## config.mk

```make
export PLATFORM = asap7
export DESIGN_NAME = obi_dma_engine
export DESIGN_NICKNAME = d
export VERILOG_FILES = /design/src/rtl/obi_dma_pkg.sv /design/src/rtl/obi_dma_engine.sv
export SDC_FILE = /design/constraint.sdc
export NUM_CORES = 1
export LEC_CHECK = 0
export BUFFER_PORTS_ARGS = -buffer_cell BUFx2_ASAP7_75t_R
export CAP_MARGIN = 25
export CORE_ASPECT_RATIO = 0.6
export CORE_MARGIN = 0.75
export CORE_UTILIZATION = 35
export CORNER = WC
export CTS_BUF_LIST = BUFx16f_ASAP7_75t_R
export CTS_CLUSTER_DIAMETER = 25
export CTS_CLUSTER_SIZE = 16
export DETAILED_ROUTE_END_ITERATION = 10
export HOLD_SLACK_MARGIN = 3.0
export PLACE_DENSITY = 0.58
export SLEW_MARGIN = 10
export SYNTH_ARGS = -nofsm -noshare
export SYNTH_HDL_FRONTEND = slang
export SYNTH_SLANG_ARGS = --single-unit
```

## constraint.sdc

```tcl
# times in ps, capacitances in fF
create_clock -name clk_i -period 1480 [get_ports clk_i]
set_input_delay 222 -clock clk_i [delete_from_list [all_inputs] [get_ports clk_i]]
set_output_delay 222 -clock clk_i [all_outputs]
set_load 10 [all_outputs]
```

## src/rtl/obi_dma_pkg.sv

```systemverilog
// ============================================================================
// Module   : obi_dma_pkg
// Purpose  : Shared types and constants for the OBI memory-to-memory DMA engine.
// Revision : 1.0 - initial release
// ============================================================================
`default_nettype none

package obi_dma_pkg;

  typedef enum logic [2:0] {
    ST_IDLE    = 3'd0,
    ST_RD_REQ  = 3'd1,
    ST_RD_WAIT = 3'd2,
    ST_WR_REQ  = 3'd3,
    ST_WR_WAIT = 3'd4,
    ST_DONE    = 3'd5
  } state_t;

  localparam int unsigned WORD_BYTES = 4;
  localparam logic [3:0]  BE_ALL     = 4'hF;

endpackage

`default_nettype wire

```

## src/rtl/obi_dma_engine.sv

```systemverilog
// ============================================================================
// Module   : obi_dma_engine
// Purpose  : Single-outstanding OBI initiator copying len words src -> dst.
//            Optional cycle counter enabled by defining OBI_DMA_PERF_EN.
// Revision : 1.0 - initial release
// ============================================================================
`default_nettype none

module obi_dma_engine
  import obi_dma_pkg::*;
#(
  parameter int LEN_WIDTH = 16
) (
  input  logic                 clk_i,
  input  logic                 rst_ni,
  input  logic                 start_i,
  input  logic [31:0]          src_addr_i,
  input  logic [31:0]          dst_addr_i,
  input  logic [LEN_WIDTH-1:0] len_i,
  output logic                 busy_o,
  output logic                 done_o,
  output logic                 err_o,
  output logic [31:0]          cycles_o,
  output logic                 obi_req,
  output logic                 obi_we,
  output logic [3:0]           obi_be,
  output logic [31:0]          obi_addr,
  output logic [31:0]          obi_wdata,
  input  logic                 obi_gnt,
  input  logic                 obi_rvalid,
  input  logic [31:0]          obi_rdata
);

  state_t               state;
  state_t               state_next;
  logic [31:0]          src_addr;
  logic [31:0]          dst_addr;
  logic [LEN_WIDTH-1:0] remaining;
  logic [31:0]          data_buf;
  logic                 err_flag;
  logic                 misaligned;

  assign misaligned = (src_addr_i[1:0] != 2'b00) || (dst_addr_i[1:0] != 2'b00);

  always_ff @(posedge clk_i or negedge rst_ni) begin
    if (!rst_ni) begin
      state     <= ST_IDLE;
      src_addr  <= '0;
      dst_addr  <= '0;
      remaining <= '0;
      data_buf  <= '0;
      err_flag  <= 1'b0;
    end else begin
      state <= state_next;
      case (state)
        ST_IDLE: begin
          if (start_i) begin
            src_addr  <= src_addr_i;
            dst_addr  <= dst_addr_i;
            remaining <= len_i;
            err_flag  <= misaligned;
          end
        end
        ST_RD_WAIT: begin
          if (obi_rvalid) data_buf <= obi_rdata;
        end
        ST_WR_WAIT: begin
          // Write response retires the word; addresses wrap modulo 2^32.
          if (obi_rvalid) begin
            src_addr  <= src_addr + 32'(WORD_BYTES);
            dst_addr  <= dst_addr + 32'(WORD_BYTES);
            remaining <= remaining - LEN_WIDTH'(1);
          end
        end
        ST_DONE: begin
          err_flag <= 1'b0;
        end
        default: ;
      endcase
    end
  end

  always_comb begin
    state_next = state;
    case (state)
      ST_IDLE: begin
        if (start_i) begin
          if (misaligned || (len_i == '0)) state_next = ST_DONE;
          else                             state_next = ST_RD_REQ;
        end
      end
      ST_RD_REQ:  if (obi_gnt)    state_next = ST_RD_WAIT;
      ST_RD_WAIT: if (obi_rvalid) state_next = ST_WR_REQ;
      ST_WR_REQ:  if (obi_gnt)    state_next = ST_WR_WAIT;
      ST_WR_WAIT: begin
        if (obi_rvalid) begin
          if (remaining == LEN_WIDTH'(1)) state_next = ST_DONE;
          else                            state_next = ST_RD_REQ;
        end
      end
      ST_DONE:    state_next = ST_IDLE;
      default:    state_next = ST_IDLE;
    endcase
  end

  // Bus outputs depend only on state and registers, never on gnt/rvalid.
  always_comb begin
    obi_req   = 1'b0;
    obi_we    = 1'b0;
    obi_be    = 4'h0;
    obi_addr  = '0;
    obi_wdata = '0;
    case (state)
      ST_RD_REQ: begin
        obi_req  = 1'b1;
        obi_be   = BE_ALL;
        obi_addr = src_addr;
      end
      ST_WR_REQ: begin
        obi_req   = 1'b1;
        obi_we    = 1'b1;
        obi_be    = BE_ALL;
        obi_addr  = dst_addr;
        obi_wdata = data_buf;
      end
      default: ;
    endcase
  end

  assign busy_o = (state != ST_IDLE);
  assign done_o = (state == ST_DONE);
  assign err_o  = (state == ST_DONE) && err_flag;

`ifdef OBI_DMA_PERF_EN
  logic [31:0] cycle_cnt;

  always_ff @(posedge clk_i or negedge rst_ni) begin
    if (!rst_ni) begin
      cycle_cnt <= '0;
    end else if (state == ST_IDLE) begin
      if (start_i) cycle_cnt <= '0;
    end else if (cycle_cnt != 32'hFFFF_FFFF) begin
      cycle_cnt <= cycle_cnt + 32'd1;
    end
  end

  assign cycles_o = cycle_cnt;
`else
  assign cycles_o = '0;
`endif

endmodule

`default_nettype wire

```

==> flow_metrics.py, run 1 <==
metrics = {
    "pwr": {
        "switching_share": 0.462,
        "p_int_mw": 0.313,
        "p_clk_frac": 0.167,
        "max-vdd-ir-drop_mv": 1.82,
        "power.density_nw_per_um2": 4230,
        "p_leak_nw": 1340,
        "combPwrFrac": 0.522,
        "seqPwrFrac": 0.311,
        "switchingPower_mw": 0.271,
    },
    "setup_path": {
        "crit_end": "obi_wdata[14]",
        "cp-start-kind": "flop",
        "worstSetupEndpointType": "output pin",
        "crit_arrival_ps": 663,
        "required_ps": 1258,
        "worstRegToRegCells": 7,
        "timing_worst_setup_path_type": "flop to output pin",
        "rrSetupSlack_ps": 657,
        "startpoint": "state[2]",
        "path_max_fanout": 33,
        "r2r-start": "state[2]",
        "rr_endpoint": "dst_addr[23]",
    },
    "sta": {
        "finalCriticalPeriod_ps": 885,
        "rsz0062_at_grt": "no",
        "hold_ws_ps": 86.2,
        "max_slew_margin": 0.119,
        "finalMaxSlewViolations": 0,
        "finalHoldViolCount": 0,
        "fin_worst_skew_ps": 8.86,
        "setup_viol": 0,
        "fin_crit_sh": 0.598,
        "max_freq_mhz": 1130,
        "fin_tns_setup_ps": 0,
        "tightest_slew_ps": 282,
    },
    "grt": {
        "grt_max_degree": 90,
        "grt.overflow.total": 0,
        "grt_pass1_vias": 8588,
        "grt_use_total": 0.0928,
        "grt_pass1_wl_mm": 4.66,
    },
    "layout": {
        "nFillCells": 1775,
        "drive_gt1_frac": 0.296,
        "final_nets": 1253,
        "area_growth_syn_to_layout_pct": 15.8,
        "n_antenna_cell": 0,
    },
    "yosys": {
        "synthesis.area_um2": 119,
        "yosysUniqueCellTypes": 36,
        "ys_ff_latch": 116,
        "seq_area_frac_synth": 0.368,
        "ys.flop_type": "DFFASRHQNx1",
        "yosys_warnings": 1,
        "avgSynthCellArea_um2": 0.130,
        "async_flop_share": 1.00,
        "netlist.area_leader.share": 0.368,
        "synth_area_leaders": "DFFASRHQNx1, BUFx2, AO21x1",
        "synthMostInstantiatedCell": "BUFx2",
        "yosysTopAreaCell": "DFFASRHQNx1",
        "synthCells": 920,
        "synthTopCellsByCount": "BUFx2, DFFASRHQNx1, AO21x1",
    },
    "detailed_routing": {
        "ant_nets": 0,
        "m2_length_mm": 1.34,
        "drt_wl_total_mm": 3.08,
        "drt-pass1-iter-count": 4,
        "viasPerCell": 7.79,
        "post_drt_wl_per_cell_um": 2.47,
        "drc": 0,
        "wl_m3_mm": 1.32,
        "detailroute.via_count": 9744,
        "drt-initial-drc-count": 308,
        "wl_m4_um": 260,
    },
    "status": {
        "outcome": "finished clean",
    },
    "flow_run": {
        "drv_cap": 0,
    },
    "floorplanning": {
        "start_util": 0.357,
        "die_w_um": 25.4,
        "row_count": 52,
        "core_um2": 334,
        "io_pins": 222,
        "dieArea_um2": 401,
        "die_h_um": 15.8,
    },
    "place": {
        "port_buffers": 189,
        "finalWeightedCongestion": 0.537,
        "detailed_place_hpwl_mm": 2.17,
    },
    "clock_network": {
        "cts_setup_buffers": 0,
        "clk_latency_ps": 85,
        "cts_tree": "done",
        "numCtsBuffers": 17,
        "cts_root_buffer": "BUFx16f",
        "clock-sinks": 116,
        "h-tree-depth": 4,
        "cts.clk_slew.worst_paths_ps": 14,
        "cts.path.max_buffers": 2,
        "ctsHoldBuffers": 0,
        "post_cts_resize_count": 0,
    },
    "worst_hold_path": {
        "min_path_type": "flop to flop",
    },
}
## area by class of cell
cell class,instances,area (µm²),area share
clock buffer,17,5.45,0.0394
clock inverter,13,0.744,0.00537
tap,104,3.03,0.0219
timing repair buffer,199,14.8,0.107
inverter,54,2.36,0.0171
tie,148,6.47,0.0468
sequential,116,44.0,0.318
multi-input combinational,600,61.5,0.445
## stage by stage
stage                util  cells  total power, mW  area [µm²]  worst slack (ps)
floorplan               -   1066            0.459         126               860
global placement    0.395   1221            0.486         132               633
finish              0.414   1251            0.585         138               595
global route        0.414   1251            0.607         138               557
CTS                 0.414   1251            0.586         138               588
detailed placement  0.395   1221            0.487         132               622
## flip-flops by register name, indices dropped and copies added, names as in the netlist
name,flops
remaining,16
dst_addr,32
state,3
data_buf,32
err_flag,1
src_addr,32
## critical path, stage by stage (launching register included)
cell and delay, ps:
DFFASRHQNx1 135, BUFx2 69, INVx1 100, OR3x1 54, BUFx3 97, NOR2x1 42
BUFx2 64
## layer usage
layer / share of wire / vias up / global-route usage
M7: 0 / - / 0
M3: 0.43 / 641 / 0.156
M1: - / 3503 / -
M2: 0.43 / 5408 / 0.244
M4: 0.084 / 192 / 0.0265
M5: 0.056 / 0 / 0.0329
M6: 0 / 0 / 0
## kinds of logic after synthesis
family	share of synthesized area
compound gates	0.286
buf+inv	0.116
simple gates	0.228
flops	0.368
other cells	0.000732
## power by group through the flow
stage	clock network [mW]	logic, mW	registers (mW)
after global placement	0	0.303	0.183
after global routing	0.103	0.319	0.186
after detailed placement	0	0.304	0.183
final	0.0978	0.305	0.182
after CTS	0.0990	0.305	0.182
after floorplan	0	0.291	0.168
## worst min-delay path by stage
stage | cells after the start | end | start
after global placement | 1 | remaining[7] | remaining[7]
final | 1 | remaining[7] | remaining[7]
after global routing | 1 | remaining[7] | remaining[7]
after CTS | 1 | remaining[7] | remaining[7]
after floorplan | 1 | remaining[7] | remaining[7]
after detailed placement | 1 | remaining[7] | remaining[7]
## layout by cell type, fill, tap and decap left out, drive strengths merged
master,synthesis,routed
INV,54,67
TIEHI,1,116
BUF,148,216
OR3,56,56
OA211,35,35
AOI22,47,47
AO31,1,1
AOI21,11,11
AO32,4,4
OR4,40,40
AND4,13,13
AO221,1,1
OR5,14,14
AND3,21,21
OR2,19,19
AND2,7,7
AND5,2,2
TIELO,1,32
AO22,1,1
OAI22,18,18
OAI21,42,42
DFFASRHQN,116,116
OA22,5,5
NAND2,44,44
AO21,103,103
OA21,37,37
NAND3,1,1
NOR2,78,78
No activity file was read; power rests on OpenSTA's default activity.
==> inputs of run 2 (changes only) <==
Settings changed: PLACE_DENSITY 0.58 to 0.6.
Clock period 1480 ps to 812 ps, I/O delays scaled along.
==> run 2 against run 1 <==
  * Clock-buffer cell count stayed put
  * Non-clock buffer count rose by 6
  * Final cell count up 0.56%
  * Via count decreased by 0.40%
  * Worst setup slack got worse by 500 ps
  * Sequential share of layout area down 0.16 points
  * Clock skew fell by 2.0 ps
  * Critical path depth fell by 1
  * Combinational power is 82% higher
  * Global-route usage fell by 0.093 points
  * Routed wire length shrank 0.26%
  * Largest cell class unchanged
==> flow_metrics.py, run 2 (same netlist as run 1, synthesis figures left out) <==
metrics = {
    "pwr": {
        "max-vdd-ir-drop_mv": 2.18,
        "p_leak_nw": 1360,
        "power.density_nw_per_um2": 7690,
    },
    "place": {
        "detailed_place_hpwl_mm": 2.24,
        "finalWeightedCongestion": 0.560,
        "dp_slack_ps": 159,
        "port_buffers": 189,
    },
    "flow_run": {
        "drv_cap": 0,
    },
    "clock_network": {
        "clock-sinks": 116,
        "numCtsBuffers": 17,
        "cts.clk_slew.worst_paths_ps": 15,
        "h-tree-depth": 4,
        "cts.path.max_buffers": 2,
        "post_cts_resize_count": 0,
        "cts_root_buffer": "BUFx16f",
        "ctsHoldBuffers": 0,
        "cts_setup_buffers": 0,
        "clk_latency_ps": 83,
        "cts_tree": "done",
    },
    "status": {
        "outcome": "finished clean",
    },
    "detailed_routing": {
        "m2_length_mm": 1.29,
        "drt_wl_total_mm": 3.08,
        "wl_m4_um": 331,
        "post_drt_wl_per_cell_um": 2.45,
        "ant_nets": 0,
        "drt-pass1-iter-count": 4,
        "detailroute.via_count": 9705,
        "wl_m3_mm": 1.26,
        "drt-initial-drc-count": 256,
        "viasPerCell": 7.71,
        "top_layer": "M5",
        "drc": 0,
    },
    "setup_path": {
        "max_stage_delay_ps": 127,
        "crit_arrival_ps": 590,
        "timing_worst_setup_path_type": "flop to output pin",
        "required_ps": 690,
        "worst_path_max_delay_cell": "DFFASRHQNx1",
        "worstSetupEndpointType": "output pin",
        "path_max_fanout": 33,
        "cp_cell_sequence": "INVx1 -> OR3x1 -> BUFx3 -> NOR2x1 -> BUFx2",
        "cp-start-kind": "flop",
    },
    "grt": {
        "grt.overflow.total": 0,
        "grt_use_total": 0.0919,
        "grt_max_degree": 71,
        "grt_pass1_vias": 8629,
        "grt_pass1_wl_mm": 4.62,
    },
    "floorplanning": {
        "core_um2": 334,
        "start_util": 0.357,
        "io_pins": 222,
        "die_w_um": 25.4,
        "row_count": 52,
        "dieArea_um2": 401,
        "die_h_um": 15.8,
    },
    "layout": {
        "drive_gt1_frac": 0.300,
        "layout_commonest_cell": "BUFx2",
        "layout.area.seq_um2": 44.0,
        "n_antenna_cell": 0,
        "final_nets": 1259,
        "multi_input_area_um2": 61.5,
        "area_growth_syn_to_layout_pct": 16.4,
        "final_cell_mix": "BUFx2, DFFASRHQNx1, TIEHIx1",
        "nFillCells": 1760,
        "reg.largest.list": "data_buf x32, dst_addr x32, src_addr x32",
    },
    "sta": {
        "finalHoldViolCount": 0,
        "fin_ws_ps": 99.9,
        "fin_crit_sh": 0.877,
        "fin_tns_setup_ps": 0,
        "setup_viol": 0,
        "finalCriticalPeriod_ps": 712,
        "finalMaxSlewViolations": 0,
        "max_slew_margin": 0.170,
        "rsz0062_at_grt": "no",
        "tightest_slew_ps": 266,
        "max_freq_mhz": 1400,
        "fin_worst_skew_ps": 6.86,
    },
    "worst_hold_path": {
        "min_path_type": "input port to asynchronous set/reset pin",
    },
}
run 2: critical path: cells and delay by family (launching register included):
family | cells | cell delay, ps
DFF | 1 | 127
and+or+nand+nor | 2 | 94
buffers and inverters | 3 | 271
run 2: metal layers:
| metal | track usage | up-vias |
|---|---|---|
| M7 | 0 | - |
| M6 | 0 | 0 |
| M5 | 0.0319 | 0 |
| M4 | 0.0352 | 194 |
| M3 | 0.152 | 689 |
| M2 | 0.236 | 5306 |
| M1 | - | 3516 |
run 2: worst paths after layout:
path,start,to,slack [ps],depth (start not counted)
max,state[2],obi_wdata[13],100,5
min,rst_ni,dst_addr[12],64,1
max reg2reg,state[0],dst_addr[2],158,5
min reg2reg,remaining[7],remaining[7],86,1
max in group asynchronous,rst_ni,remaining[10],561,2
min in group clk_i,obi_rdata[26],data_buf[26],70,2
run 2: cell type report:
type | count | area share
repair buffers | 205 | 0.110
clock inverters | 14 | 0.00640
flip-flops and latches | 116 | 0.316
inverters | 54 | 0.0170
tie cells | 148 | 0.0466
well taps | 104 | 0.0218
multi-input cells | 600 | 0.442
clock buffers | 17 | 0.0392
run 2: per-stage QoR:
step / instances / instance area, µm² / power (mW) / hold slack, ps / util
detailed placement: 1227 / 133 / 0.888 / 86.6 / 0.397
CTS: 1258 / 139 / 1.07 / 65.3 / 0.416
global placement: 1227 / 133 / 0.886 / 86.4 / 0.397
global route: 1258 / 139 / 1.11 / 66.3 / 0.416
floorplan: 1066 / 126 / 0.836 / 80.8 / -
finish: 1258 / 139 / 1.07 / 64.2 / 0.416
run 2: where the power goes:
group / internal [mW] / switching (mW) / total, mW
Clock: 0.116 / 0.0654 / 0.181
Sequential: 0.238 / 0.0937 / 0.332
Combinational: 0.218 / 0.337 / 0.556
Total: 0.572 / 0.496 / 1.07
==> inputs of run 3 (changes only) <==
Settings changed: CORE_ASPECT_RATIO 0.6 to not set.
==> run 3 against run 2 <==
  * Largest power group unchanged
  * Clock power about the same
  * Worst setup slack improved by 57 ps
  * Sequential cell count unchanged
  * Register-to-register slack improved by 5 ps
  * Maximum frequency increased by 8.7%
  * First-iteration DRC count increased by 4.7%
  * Final cell count increased by 2.8%
  * Sequential share of layout area decreased by 0.40 points
  * Highest routed layer unchanged
  * Cell area increased by 1.3%
==> flow_metrics.py, run 3 (same netlist as run 1, synthesis figures left out) <==
metrics = {
    "detailed_routing": {
        "drt-pass1-iter-count": 3,
        "top_layer": "M5",
        "wl_m3_mm": 1.42,
        "drt-initial-drc-count": 268,
        "wl_m4_um": 239,
        "post_drt_wl_per_cell_um": 2.33,
        "detailroute.via_count": 9656,
        "drc": 0,
        "drt_wl_total_mm": 3.01,
        "m2_length_mm": 1.21,
        "viasPerCell": 7.47,
        "ant_nets": 0,
    },
    "sta": {
        "fin_ws_ps": 157,
        "fin_crit_sh": 0.807,
        "finalHoldViolCount": 0,
        "tightest_slew_ps": 246,
        "setup_viol": 0,
        "finalMaxSlewViolations": 0,
        "hold_ws_ps": 68.8,
        "rsz0062_at_grt": "no",
        "fin_tns_setup_ps": 0,
        "max_freq_mhz": 1530,
        "fin_worst_skew_ps": 9.52,
        "finalCriticalPeriod_ps": 655,
        "max_slew_margin": 0.232,
    },
    "clock_network": {
        "h-tree-depth": 4,
        "cts_setup_buffers": 0,
        "cts.clk_slew.worst_paths_ps": 15,
        "clk_latency_ps": 85,
        "cts_tree": "done",
        "ctsHoldBuffers": 0,
        "cts.path.max_buffers": 2,
        "cts_root_buffer": "BUFx16f",
        "numCtsBuffers": 17,
        "clock-sinks": 116,
        "post_cts_resize_count": 0,
    },
    "pwr": {
        "switching_share": 0.463,
        "seqPwrFrac": 0.310,
        "p_leak_nw": 1380,
        "combPwrFrac": 0.522,
        "switchingPower_mw": 0.497,
        "p_clk_frac": 0.169,
        "p_int_mw": 0.576,
        "power_mw": 1.07,
        "max-vdd-ir-drop_mv": 2.71,
        "power.density_nw_per_um2": 7630,
    },
    "layout": {
        "final_cell_mix": "BUFx2, DFFASRHQNx1, TIEHIx1",
        "reg.largest.list": "data_buf x32, dst_addr x32, src_addr x32",
        "final_nets": 1262,
        "area_growth_syn_to_layout_pct": 17.8,
        "final_util": 0.415,
        "n_antenna_cell": 0,
        "nFillCells": 1772,
        "multi_input_area_um2": 61.5,
        "layout.area.seq_um2": 44.0,
        "layout_commonest_cell": "BUFx2",
        "drive_gt1_frac": 0.303,
    },
    "place": {
        "detailed_place_hpwl_mm": 2.14,
        "port_buffers": 189,
        "dp_slack_ps": 164,
        "finalWeightedCongestion": 0.559,
    },
    "setup_path": {
        "required_ps": 690,
        "path_max_fanout": 25,
        "crit_arrival_ps": 533,
        "timing_worst_setup_path_type": "flop to output pin",
        "cp-start-kind": "flop",
        "worstSetupEndpointType": "output pin",
    },
    "grt": {
        "grt_pass1_vias": 8610,
        "grt_pass1_wl_mm": 4.63,
        "grt_max_degree": 68,
        "grt.overflow.total": 0,
        "grt_use_total": 0.0899,
    },
    "flow_run": {
        "drv_cap": 0,
    },
    "floorplanning": {
        "core_um2": 339,
        "io_pins": 222,
        "dieArea_um2": 399,
        "die_w_um": 20.0,
        "die_h_um": 20.0,
        "start_util": 0.352,
        "row_count": 68,
    },
    "status": {
        "outcome": "finished clean",
    },
    "worst_hold_path": {
        "min_path_type": "input port to asynchronous set/reset pin",
    },
}
-- run 3: area by class of cell --
type / instances / share of cell area
multi-input combinational: 600 / 0.437
tie: 148 / 0.0460
clock inverter: 14 / 0.00652
inverter: 54 / 0.0168
tap: 136 / 0.0282
sequential: 116 / 0.312
timing repair buffer: 208 / 0.115
clock buffer: 17 / 0.0387
-- run 3: layer usage --
layer,GRT usage,up-vias
M4,0.0234,167
M1,-,3522
M5,0.0320,0
M6,0,0
M7,0,-
M3,0.168,597
M2,0.217,5370
-- run 3: final timing paths --
| check | to | cells after the start | startpoint | slack, ps |
|---|---|---|---|---|
| hold reg to reg | remaining[7] | 1 | remaining[7] | 84 |
| setup / recovery | obi_wdata[17] | 5 | state[2] | 157 |
| min in group clk_i | data_buf[7] | 2 | obi_rdata[7] | 72 |
| hold / removal | src_addr[30] | 1 | rst_ni | 69 |
| max in group asynchronous | remaining[7] | 2 | rst_ni | 544 |
| setup reg to reg | src_addr[26] | 7 | state[2] | 163 |
-- run 3: through the flow --
step | std cells | instance area, µm²
detailed placement | 1260 | 134
global route | 1293 | 141
finish | 1293 | 141
global placement | 1260 | 134
floorplan | 1066 | 126
CTS | 1291 | 140
-- run 3: critical path, stage by stage, from the launching register on --
cell,delay [ps]
DFFASRHQNx1,125
INVx1,34
OR3x1,90
BUFx5,100
NOR2x1,34
BUFx2,61
-- run 3: power groups by stage --
stage          combinational [mW]  clock [mW]  sequential (mW)
2_1_floorplan               0.530           0            0.306
3_3_place_gp                0.551           0            0.333
3_5_place_dp                0.554           0            0.333
4_1_cts                     0.555       0.184            0.331
5_1_grt                     0.584       0.189            0.338
6_report                    0.561       0.181            0.332
